===== src/rtl/id_stage_pkg.sv =====
// Shared definitions for the decode/operand-read stage: widths, field positions,
// instruction classes and the one-hot control bundle.
package id_stage_pkg;

    localparam int XLEN  = 32;
    localparam int NREG  = 32;
    localparam int IMM_W = 14;
    localparam int AW    = $clog2(NREG);
    localparam int OP_W  = 8;

    localparam int OP_LSB   = 24;
    localparam int RD_LSB   = 19;
    localparam int RS_LSB   = 14;
    localparam int IMM_LSB  = 0;
    localparam int IMMF_BIT = 4;

    typedef enum logic [2:0] {
        CLS_INTE  = 3'd0,
        CLS_LOGIC = 3'd1,
        CLS_SHIFT = 3'd2,
        CLS_LD    = 3'd3,
        CLS_ST    = 3'd4,
        CLS_BR    = 3'd5,
        CLS_ILL6  = 3'd6,
        CLS_ILL7  = 3'd7
    } cls_e;

    typedef struct packed {
        logic inte;
        logic logic_op;
        logic shift;
        logic ld;
        logic st;
        logic br;
    } ctrl_t;

    // Illegal classes fall through to an all-zero control bundle.
    function automatic ctrl_t decode_ctrl(input cls_e cls);
        ctrl_t c;
        c = '0;
        case (cls)
            CLS_INTE:  c.inte     = 1'b1;
            CLS_LOGIC: c.logic_op = 1'b1;
            CLS_SHIFT: c.shift    = 1'b1;
            CLS_LD:    c.ld       = 1'b1;
            CLS_ST:    c.st       = 1'b1;
            CLS_BR:    c.br       = 1'b1;
            default:   c          = '0;
        endcase
        return c;
    endfunction

    function automatic logic writes_rd(input cls_e cls);
        return (cls == CLS_INTE) || (cls == CLS_LOGIC) ||
               (cls == CLS_SHIFT) || (cls == CLS_LD);
    endfunction

endpackage


===== src/rtl/id_stage_if.sv =====
// Fetch, writeback and execute-side signals of the decode stage.
// The slave modport is the decode stage itself; master is its surroundings.
interface id_stage_if;
    import id_stage_pkg::*;

    logic [XLEN-1:0] inst_i;
    logic            v_i;
    logic            stall_o;

    logic            wb_we_i;
    logic [AW-1:0]   wb_addr_i;
    logic [XLEN-1:0] wb_data_i;

    logic [XLEN-1:0] rd_value_o;
    logic [XLEN-1:0] rs_value_o;
    logic [XLEN-1:0] imm_value_o;
    logic [OP_W-1:0] opcode_o;
    logic            ctrl_inte_o;
    logic            ctrl_logic_o;
    logic            ctrl_shift_o;
    logic            ctrl_ld_o;
    logic            ctrl_st_o;
    logic            ctrl_br_o;
    logic            immf_o;
    logic            v_o;
    logic            stall_i;

    modport master (
        output inst_i, v_i, wb_we_i, wb_addr_i, wb_data_i, stall_i,
        input  stall_o, rd_value_o, rs_value_o, imm_value_o, opcode_o,
               ctrl_inte_o, ctrl_logic_o, ctrl_shift_o, ctrl_ld_o,
               ctrl_st_o, ctrl_br_o, immf_o, v_o
    );

    modport slave (
        input  inst_i, v_i, wb_we_i, wb_addr_i, wb_data_i, stall_i,
        output stall_o, rd_value_o, rs_value_o, imm_value_o, opcode_o,
               ctrl_inte_o, ctrl_logic_o, ctrl_shift_o, ctrl_ld_o,
               ctrl_st_o, ctrl_br_o, immf_o, v_o
    );

endinterface


===== src/rtl/id_stage_regfile_2r1w.sv =====
// Register file with two combinational read ports and one synchronous write port.
// Reads see a same-cycle write (write-first); r0 is hardwired to zero.
module regfile_2r1w
    import id_stage_pkg::*;
(
    input  logic            clk,
    input  logic            rst,
    input  logic [AW-1:0]   ra_addr,
    output logic [XLEN-1:0] ra_data,
    input  logic [AW-1:0]   rb_addr,
    output logic [XLEN-1:0] rb_data,
    input  logic            we,
    input  logic [AW-1:0]   waddr,
    input  logic [XLEN-1:0] wdata
);

    logic [XLEN-1:0] regs [NREG];

    always_ff @(posedge clk) begin
        if (rst) begin
            for (int i = 0; i < NREG; i++) begin
                regs[i] <= '0;
            end
        end else if (we && (waddr != '0)) begin
            regs[waddr] <= wdata;
        end
    end

    always_comb begin
        ra_data = '0;
        if (ra_addr != '0) begin
            ra_data = (we && (waddr == ra_addr)) ? wdata : regs[ra_addr];
        end
    end

    always_comb begin
        rb_data = '0;
        if (rb_addr != '0) begin
            rb_data = (we && (waddr == rb_addr)) ? wdata : regs[rb_addr];
        end
    end

endmodule


===== src/rtl/id_stage.sv =====
// Decode/operand-read stage: decodes the instruction, reads operands with
// write-first bypass, tracks pending writers in a busy-bit scoreboard.
module id_stage
    import id_stage_pkg::*;
(
    input  logic     clk,
    input  logic     rst,
    id_stage_if.slave bus
);

    logic [OP_W-1:0] opcode;
    logic [AW-1:0]   rd;
    logic [AW-1:0]   rs;
    logic [XLEN-1:0] imm_ext;
    cls_e            cls;
    logic            immf;
    ctrl_t           ctrl;

    logic [XLEN-1:0] rd_val;
    logic [XLEN-1:0] rs_val;

    logic [NREG-1:0] busy;
    logic [NREG-1:0] busy_next;
    logic            rd_busy;
    logic            rs_busy;
    logic            hazard;
    logic            stall;
    logic            advance;
    logic            issue;

    logic            v_q;
    logic [XLEN-1:0] rd_value_q;
    logic [XLEN-1:0] rs_value_q;
    logic [XLEN-1:0] imm_value_q;
    logic [OP_W-1:0] opcode_q;
    ctrl_t           ctrl_q;
    logic            immf_q;

    assign opcode  = bus.inst_i[OP_LSB +: OP_W];
    assign rd      = bus.inst_i[RD_LSB +: AW];
    assign rs      = bus.inst_i[RS_LSB +: AW];
    assign imm_ext = {{(XLEN-IMM_W){bus.inst_i[IMM_LSB+IMM_W-1]}}, bus.inst_i[IMM_LSB +: IMM_W]};
    assign cls     = cls_e'(opcode[OP_W-1 -: 3]);
    assign immf    = opcode[IMMF_BIT];
    assign ctrl    = decode_ctrl(cls);

    regfile_2r1w u_regfile (
        .clk     (clk),
        .rst     (rst),
        .ra_addr (rd),
        .ra_data (rd_val),
        .rb_addr (rs),
        .rb_data (rs_val),
        .we      (bus.wb_we_i),
        .waddr   (bus.wb_addr_i),
        .wdata   (bus.wb_data_i)
    );

    // A writeback landing this cycle resolves the hazard on its register.
    assign rd_busy = busy[rd] & ~(bus.wb_we_i && (bus.wb_addr_i == rd));
    assign rs_busy = busy[rs] & ~(bus.wb_we_i && (bus.wb_addr_i == rs));
    assign hazard  = bus.v_i & (rd_busy | (~immf & rs_busy));

    assign advance = ~v_q | ~bus.stall_i;
    assign stall   = (v_q & bus.stall_i) | hazard;
    assign issue   = bus.v_i & ~stall;

    // Clear first, then set, so a new writer overrides a retiring one.
    always_comb begin
        busy_next = busy;
        if (bus.wb_we_i) begin
            busy_next[bus.wb_addr_i] = 1'b0;
        end
        if (issue && writes_rd(cls) && (rd != '0)) begin
            busy_next[rd] = 1'b1;
        end
    end

    always_ff @(posedge clk) begin
        if (rst) begin
            busy <= '0;
        end else begin
            busy <= busy_next;
        end
    end

    always_ff @(posedge clk) begin
        if (rst) begin
            v_q         <= 1'b0;
            rd_value_q  <= '0;
            rs_value_q  <= '0;
            imm_value_q <= '0;
            opcode_q    <= '0;
            ctrl_q      <= '0;
            immf_q      <= 1'b0;
        end else if (advance) begin
            v_q <= issue;
            if (issue) begin
                rd_value_q  <= rd_val;
                rs_value_q  <= rs_val;
                imm_value_q <= imm_ext;
                opcode_q    <= opcode;
                ctrl_q      <= ctrl;
                immf_q      <= immf;
            end
        end
    end

    assign bus.stall_o      = stall;
    assign bus.v_o          = v_q;
    assign bus.rd_value_o   = rd_value_q;
    assign bus.rs_value_o   = rs_value_q;
    assign bus.imm_value_o  = imm_value_q;
    assign bus.opcode_o     = opcode_q;
    assign bus.ctrl_inte_o  = ctrl_q.inte;
    assign bus.ctrl_logic_o = ctrl_q.logic_op;
    assign bus.ctrl_shift_o = ctrl_q.shift;
    assign bus.ctrl_ld_o    = ctrl_q.ld;
    assign bus.ctrl_st_o    = ctrl_q.st;
    assign bus.ctrl_br_o    = ctrl_q.br;
    assign bus.immf_o       = immf_q;

endmodule


===== src/flat_wrapper.sv =====
// flat-port wrapper written by rule: the top's interface ports become plain ports
module id_stage_flat import id_stage_pkg::*;
  (clk, rst, bus_inst_i, bus_v_i, bus_wb_we_i, bus_wb_addr_i, bus_wb_data_i, bus_stall_i, bus_stall_o, bus_rd_value_o, bus_rs_value_o, bus_imm_value_o, bus_opcode_o, bus_ctrl_inte_o, bus_ctrl_logic_o, bus_ctrl_shift_o, bus_ctrl_ld_o, bus_ctrl_st_o, bus_ctrl_br_o, bus_immf_o, bus_v_o);
  id_stage_if bus_i ();
  input  logic clk;
  input  logic rst;
  input wire logic [$bits(bus_i.inst_i)-1:0] bus_inst_i;
  input wire logic [$bits(bus_i.v_i)-1:0] bus_v_i;
  input wire logic [$bits(bus_i.wb_we_i)-1:0] bus_wb_we_i;
  input wire logic [$bits(bus_i.wb_addr_i)-1:0] bus_wb_addr_i;
  input wire logic [$bits(bus_i.wb_data_i)-1:0] bus_wb_data_i;
  input wire logic [$bits(bus_i.stall_i)-1:0] bus_stall_i;
  output wire logic [$bits(bus_i.stall_o)-1:0] bus_stall_o;
  output wire logic [$bits(bus_i.rd_value_o)-1:0] bus_rd_value_o;
  output wire logic [$bits(bus_i.rs_value_o)-1:0] bus_rs_value_o;
  output wire logic [$bits(bus_i.imm_value_o)-1:0] bus_imm_value_o;
  output wire logic [$bits(bus_i.opcode_o)-1:0] bus_opcode_o;
  output wire logic [$bits(bus_i.ctrl_inte_o)-1:0] bus_ctrl_inte_o;
  output wire logic [$bits(bus_i.ctrl_logic_o)-1:0] bus_ctrl_logic_o;
  output wire logic [$bits(bus_i.ctrl_shift_o)-1:0] bus_ctrl_shift_o;
  output wire logic [$bits(bus_i.ctrl_ld_o)-1:0] bus_ctrl_ld_o;
  output wire logic [$bits(bus_i.ctrl_st_o)-1:0] bus_ctrl_st_o;
  output wire logic [$bits(bus_i.ctrl_br_o)-1:0] bus_ctrl_br_o;
  output wire logic [$bits(bus_i.immf_o)-1:0] bus_immf_o;
  output wire logic [$bits(bus_i.v_o)-1:0] bus_v_o;
  assign bus_i.inst_i = bus_inst_i;
  assign bus_i.v_i = bus_v_i;
  assign bus_i.wb_we_i = bus_wb_we_i;
  assign bus_i.wb_addr_i = bus_wb_addr_i;
  assign bus_i.wb_data_i = bus_wb_data_i;
  assign bus_i.stall_i = bus_stall_i;
  assign bus_stall_o = bus_i.stall_o;
  assign bus_rd_value_o = bus_i.rd_value_o;
  assign bus_rs_value_o = bus_i.rs_value_o;
  assign bus_imm_value_o = bus_i.imm_value_o;
  assign bus_opcode_o = bus_i.opcode_o;
  assign bus_ctrl_inte_o = bus_i.ctrl_inte_o;
  assign bus_ctrl_logic_o = bus_i.ctrl_logic_o;
  assign bus_ctrl_shift_o = bus_i.ctrl_shift_o;
  assign bus_ctrl_ld_o = bus_i.ctrl_ld_o;
  assign bus_ctrl_st_o = bus_i.ctrl_st_o;
  assign bus_ctrl_br_o = bus_i.ctrl_br_o;
  assign bus_immf_o = bus_i.immf_o;
  assign bus_v_o = bus_i.v_o;
  id_stage u_core (.clk(clk), .rst(rst), .bus(bus_i));
endmodule

===== config.mk =====
export PLATFORM = asap7
export DESIGN_NAME = id_stage_flat
export DESIGN_NICKNAME = d
export VERILOG_FILES = /design/src/rtl/id_stage_pkg.sv /design/src/rtl/id_stage_if.sv /design/src/rtl/id_stage_regfile_2r1w.sv /design/src/rtl/id_stage.sv /design/src/flat_wrapper.sv
export SDC_FILE = /design/constraint.sdc
export NUM_CORES = 2
export LEC_CHECK = 0
export BUFFER_PORTS_ARGS = -buffer_cell BUFx2_ASAP7_75t_R
export CAP_MARGIN = 20
export CORE_MARGIN = 1.5
export CORE_UTILIZATION = 55
export CORNER = BC
export DETAILED_ROUTE_END_ITERATION = 7
export PLACE_DENSITY_LB_ADDON = 0.25
export SKIP_CTS_REPAIR_TIMING = 1
export SLEW_MARGIN = 20
export SYNTH_ARGS = -nofsm -noshare
export SYNTH_HDL_FRONTEND = slang
export SYNTH_HIERARCHICAL = 1
export SYNTH_MINIMUM_KEEP_SIZE = 0
export SYNTH_SLANG_ARGS = --single-unit

===== constraint.sdc =====
# times in ps, capacitances in fF
create_clock -name clk -period 255 [get_ports clk]
set_input_delay 12.75 -clock clk [delete_from_list [all_inputs] [get_ports clk]]
set_output_delay 12.75 -clock clk [all_outputs]
set_load 10 [all_outputs]

==> flow_summary.yaml <==
detailed_routing:
  drt_first_iter_violations: 2242
  drc_errors: 0
  routed_wirelength_mm: 33.2
  avgViaCountPerCell: 9.50
  vias_after_detailed_routing: 84500
  detail_route.wirelength.m2_mm: 10.2
  dr_wl_m4_mm: 5.91
  dr.pass1.iters: 5
  post_drt_wl_per_cell_um: 3.74
  wl_m3_mm: 15.9
  antenna_left: 0
layout:
  seq_area_um2: 326
  final-instance-count-excl-fill: 8889
  multiInputGateArea_um2: 568
  layout.cells.most_common: "OA21x2_ASAP7_75t_R"
  nNetsFinal: 8523
  postLayoutCellArea_um2: 1090
  area_growth_pct: 9.90
  diodes: 0
  layout-drive-gt1-share_pct: 45.9
  layout_common_cells: "1173 x OA21x2_ASAP7_75t_R, 1117 x DFFHQNx1_ASAP7_75t_R, 1059 x OAI21x1_ASAP7_75t_R"
  final_core_area_utilization_pct: 61.0
  filler_cell_count: 9037
timing:
  relSlewSlack_pct: 28.3
  timing.final.crit_share_pct: 135
  grt_setup_unrepaired: "yes"
  worst_clock_skew_ps: 13.5
  maxClockFrequency_mhz: 2910
  finalSetupViolCount: 124
  hold_ws_ps: 1.60
  postLayoutSetupSlackWorst_ps: -89.1
  report.final.hold_viol_count: 0
  worst-slew-pin-transition_ps: 230
  finalWorstPathRequiredPeriod_ps: 344
  timing_max_transition_violations_final: 0
worst_setup_path:
  regToRegEndpoint: "u_core/bus.rs_value_o[14]$_SDFFE_PP0P_"
  critical_path_class: "reg -> out"
  worst-endpoint-required_ps: 242
  regToRegSetupSlack_ps: -26
  worst-endpoint-arrival_ps: 331
  path_cells: "INVx1 -> AO21x1 -> AND3x1 -> OR4x1 -> OR5x1 -> OA21x2 -> BUFx6f -> BUFx12f -> OR2x2 -> AO21x1 -> BUFx6f"
  timing.critical_path.slowest_stage_cell: "DFFHQNx1_ASAP7_75t_R"
  reg2regPathDepth: 11
  cp-end-kind: "output port"
  crit_path_start_kind: "flip-flop"
  critical-path-top-delay-family: "simple AND/OR/NAND/NOR gates"
  regToRegStartpoint: "u_core/busy[18]$_SDFF_PP0_"
  critical_path_buf_inv_count: 4
  worstPathMaxFanout: 7
  critical_path.max_stage_delay_ps: 40
worst_hold_path:
  hold_path_startpoint: "bus_wb_data_i[1]"
  hold-path-endpoint: "u_core/u_regfile/regs[19][1]$_SDFFCE_PN0P_"
  hold_path_depth: 6
  timing.hold.worst.class: "in -> reg"
logic_synthesis:
  top_cell_type_s_share_of_synthesized_area_pct: 32.8
  post_synth_instance_area_um2: 993
  yosysWarningCount: 34
  post_synth.cell_area_avg_um2: 0.125
  synth_fp_nets: 8038
  synth-async-reset-ratio_pct: 0
  post_synth_main_area_contributors: "DFFHQNx1_ASAP7_75t_R 33%, OAI21x1_ASAP7_75t_R 12%, OA21x2_ASAP7_75t_R 12%, OA211x2_ASAP7_75t_R 9.0%, NAND2x1_ASAP7_75t_R 6.3%"
  post_synth_num_cell_types: 50
  synth-seq-cells: 1117
  yosysSeqAreaShare_pct: 32.8
  dominantRegCellSynth: "DFFHQNx1_ASAP7_75t_R"
  yosysTopAreaCell: "DFFHQNx1_ASAP7_75t_R"
  synthCells: 7964
placed_design:
  portBuffers: 186
  post_dp_cell_area_um2: 1040
  gpl.final_weighted_congestion: 0.652
  placed_cells: 8467
  dp.final_hpwl_mm: 23.2
clock_tree:
  cts.reportedPaths.clkPinSlew_ps: 24
  clockBufferDepth: 3
  cts.sink_count: 1117
  cts-buffers-inserted: 59
  cts_tree: "done"
  htreeDepth: 2
  worst_skew_pair_later_pin_latency_ps: 94
  clockRootBuffer: "BUFx8_ASAP7_75t_R"
floorplan:
  chipWidth_um: 45.5
  floorplan.initialDensity_pct: 55.5
  core_region_area_um2: 1790
  die_area_um2: 2070
  placementRows: 156
  design.portCount: 187
  die_height_um: 45.5
grt:
  first_pass_grt_wire_length_mm: 45.0
  gr-total-overflow: 0
  via_count_of_the_first_global_routing_pass: 68800
  largest_net_degree_at_the_start_of_global_routing: 96
  grt.total_usage_pct: 17.9
run_status:
  outcome: "complete, but fails checks"
  violations: "setup timing"
pwr:
  leakage_nw: 792
  pwr_density_cell_nw_per_um2: 14500
  finalPower_mw: 15.8
  power.ir.vdd_worst_mv: 13.0
run:
  drv.max_cap_violation_count: 0
## sequential cells by signal, summed over array words and instances (netlist names)
| signal | flops |
|---|---|
| u_core/bus.opcode_o | 8 |
| u_core/bus.rs_value_o | 32 |
| u_core/bus.ctrl_logic_o | 1 |
| u_core/u_regfile/regs | 992 |
| u_core/busy | 32 |
| u_core/bus.ctrl_st_o | 1 |
| u_core/bus.ctrl_inte_o | 1 |
| u_core/bus.imm_value_o | 14 |
| u_core/bus.rd_value_o | 32 |
| u_core/bus.ctrl_br_o | 1 |
| u_core/bus.ctrl_ld_o | 1 |
| u_core/bus.ctrl_shift_o | 1 |
| u_core/bus.v_o | 1 |
## area by class of cell
cell class                      count  area share, %
Timing Repair Buffer             1350           12.2
Tap cell                          391           1.05
Clock inverter                     21          0.214
Clock buffer                       89           2.35
Inverter                          561           2.28
Multi-Input combinational cell   5360           52.0
Sequential cell                  1117           29.9
## stage by stage
stage / TNS [ps] / worst slack (ps)
after floorplan: 0 / 1.18
after global placement: -2976 / -37.8
after detailed placement: -3038 / -37.5
after CTS: -1575 / -134
after global routing: -1932 / -98.8
final: -1572 / -89.1
## cells in the mapped netlist (2+ instances only)
master / instances
OA21x2_ASAP7_75t_R: 1173
DFFHQNx1_ASAP7_75t_R: 1117
OAI21x1_ASAP7_75t_R: 1059
OA211x2_ASAP7_75t_R: 767
NAND2x1_ASAP7_75t_R: 716
BUFx2_ASAP7_75t_R: 698
INVx1_ASAP7_75t_R: 555
AO21x1_ASAP7_75t_R: 387
AND2x2_ASAP7_75t_R: 252
OR4x1_ASAP7_75t_R: 167
OR3x1_ASAP7_75t_R: 159
BUFx3_ASAP7_75t_R: 152
AND3x1_ASAP7_75t_R: 121
OR2x2_ASAP7_75t_R: 115
AO221x1_ASAP7_75t_R: 66
NOR2x1_ASAP7_75t_R: 62
AOI211x1_ASAP7_75t_R: 57
BUFx6f_ASAP7_75t_R: 54
AO32x1_ASAP7_75t_R: 49
AOI22x1_ASAP7_75t_R: 42
OA31x2_ASAP7_75t_R: 36
BUFx4f_ASAP7_75t_R: 18
AND4x1_ASAP7_75t_R: 17
AOI21x1_ASAP7_75t_R: 12
OA33x2_ASAP7_75t_R: 12
XNOR2x2_ASAP7_75t_R: 12
OR5x1_ASAP7_75t_R: 10
AOI221x1_ASAP7_75t_R: 9
OAI22x1_ASAP7_75t_R: 9
AO211x2_ASAP7_75t_R: 8
AO33x2_ASAP7_75t_R: 8
AO222x2_ASAP7_75t_R: 7
AO22x1_ASAP7_75t_R: 7
AND5x1_ASAP7_75t_R: 3
BUFx12f_ASAP7_75t_R: 3
INVx2_ASAP7_75t_R: 3
NOR3x1_ASAP7_75t_R: 3
OA22x2_ASAP7_75t_R: 3
XOR2x2_ASAP7_75t_R: 3
INVx3_ASAP7_75t_R: 2
NAND2x2_ASAP7_75t_R: 2
## report_power, final
part,internal (mW),switching (mW)
Sequential,6.81,0.110
Clock,2.94,2.56
Combinational,1.44,1.96
Total,11.2,4.63
## layer usage
| metal | share of wire [%] | up-vias | track usage, % |
|---|---|---|---|
| M1 | - | 29100 | - |
| M7 | 0.051 | - | 0.0801 |
| M5 | 3.5 | 38 | 3.57 |
| M2 | 31 | 46300 | 39.8 |
| M3 | 48 | 8171 | 36.3 |
| M4 | 18 | 845 | 7.61 |
| M6 | 0.11 | 8 | 0.0326 |
## tightest hold or removal path, cell delays in order
cell,delay [ps]
BUFx2_ASAP7_75t_R,10
BUFx2_ASAP7_75t_R,12
BUFx2_ASAP7_75t_R,12
BUFx2_ASAP7_75t_R,16
BUFx2_ASAP7_75t_R,25
OA21x2_ASAP7_75t_R,20
## cells by family after synthesis
kind of cell / synth area share, %
flip-flops: 32.8
buffers and inverters: 10.0
AND/OR/NAND/NOR: 14.8
XOR/XNOR: 0.242
AO/OA/AOI/OAI: 42.1
## how the worst max path moves through the flow
stage,slack (ps),start,to,cells after the start
after floorplan,1,u_core/busy[16]$_SDFF_PP0_,u_core/bus.imm_value_o[13]$_SDFFE_PP0P_,10
after global placement,-38,bus_inst_i[19],u_core/bus.rd_value_o[30]$_SDFFE_PP0P_,12
after detailed placement,-38,bus_inst_i[19],u_core/bus.rd_value_o[30]$_SDFFE_PP0P_,12
after CTS,-134,u_core/busy[12]$_SDFF_PP0_,bus_stall_o,11
after global routing,-99,u_core/busy[18]$_SDFF_PP0_,bus_stall_o,11
final,-89,u_core/busy[18]$_SDFF_PP0_,bus_stall_o,11
(Power assumes the default switching activity.)
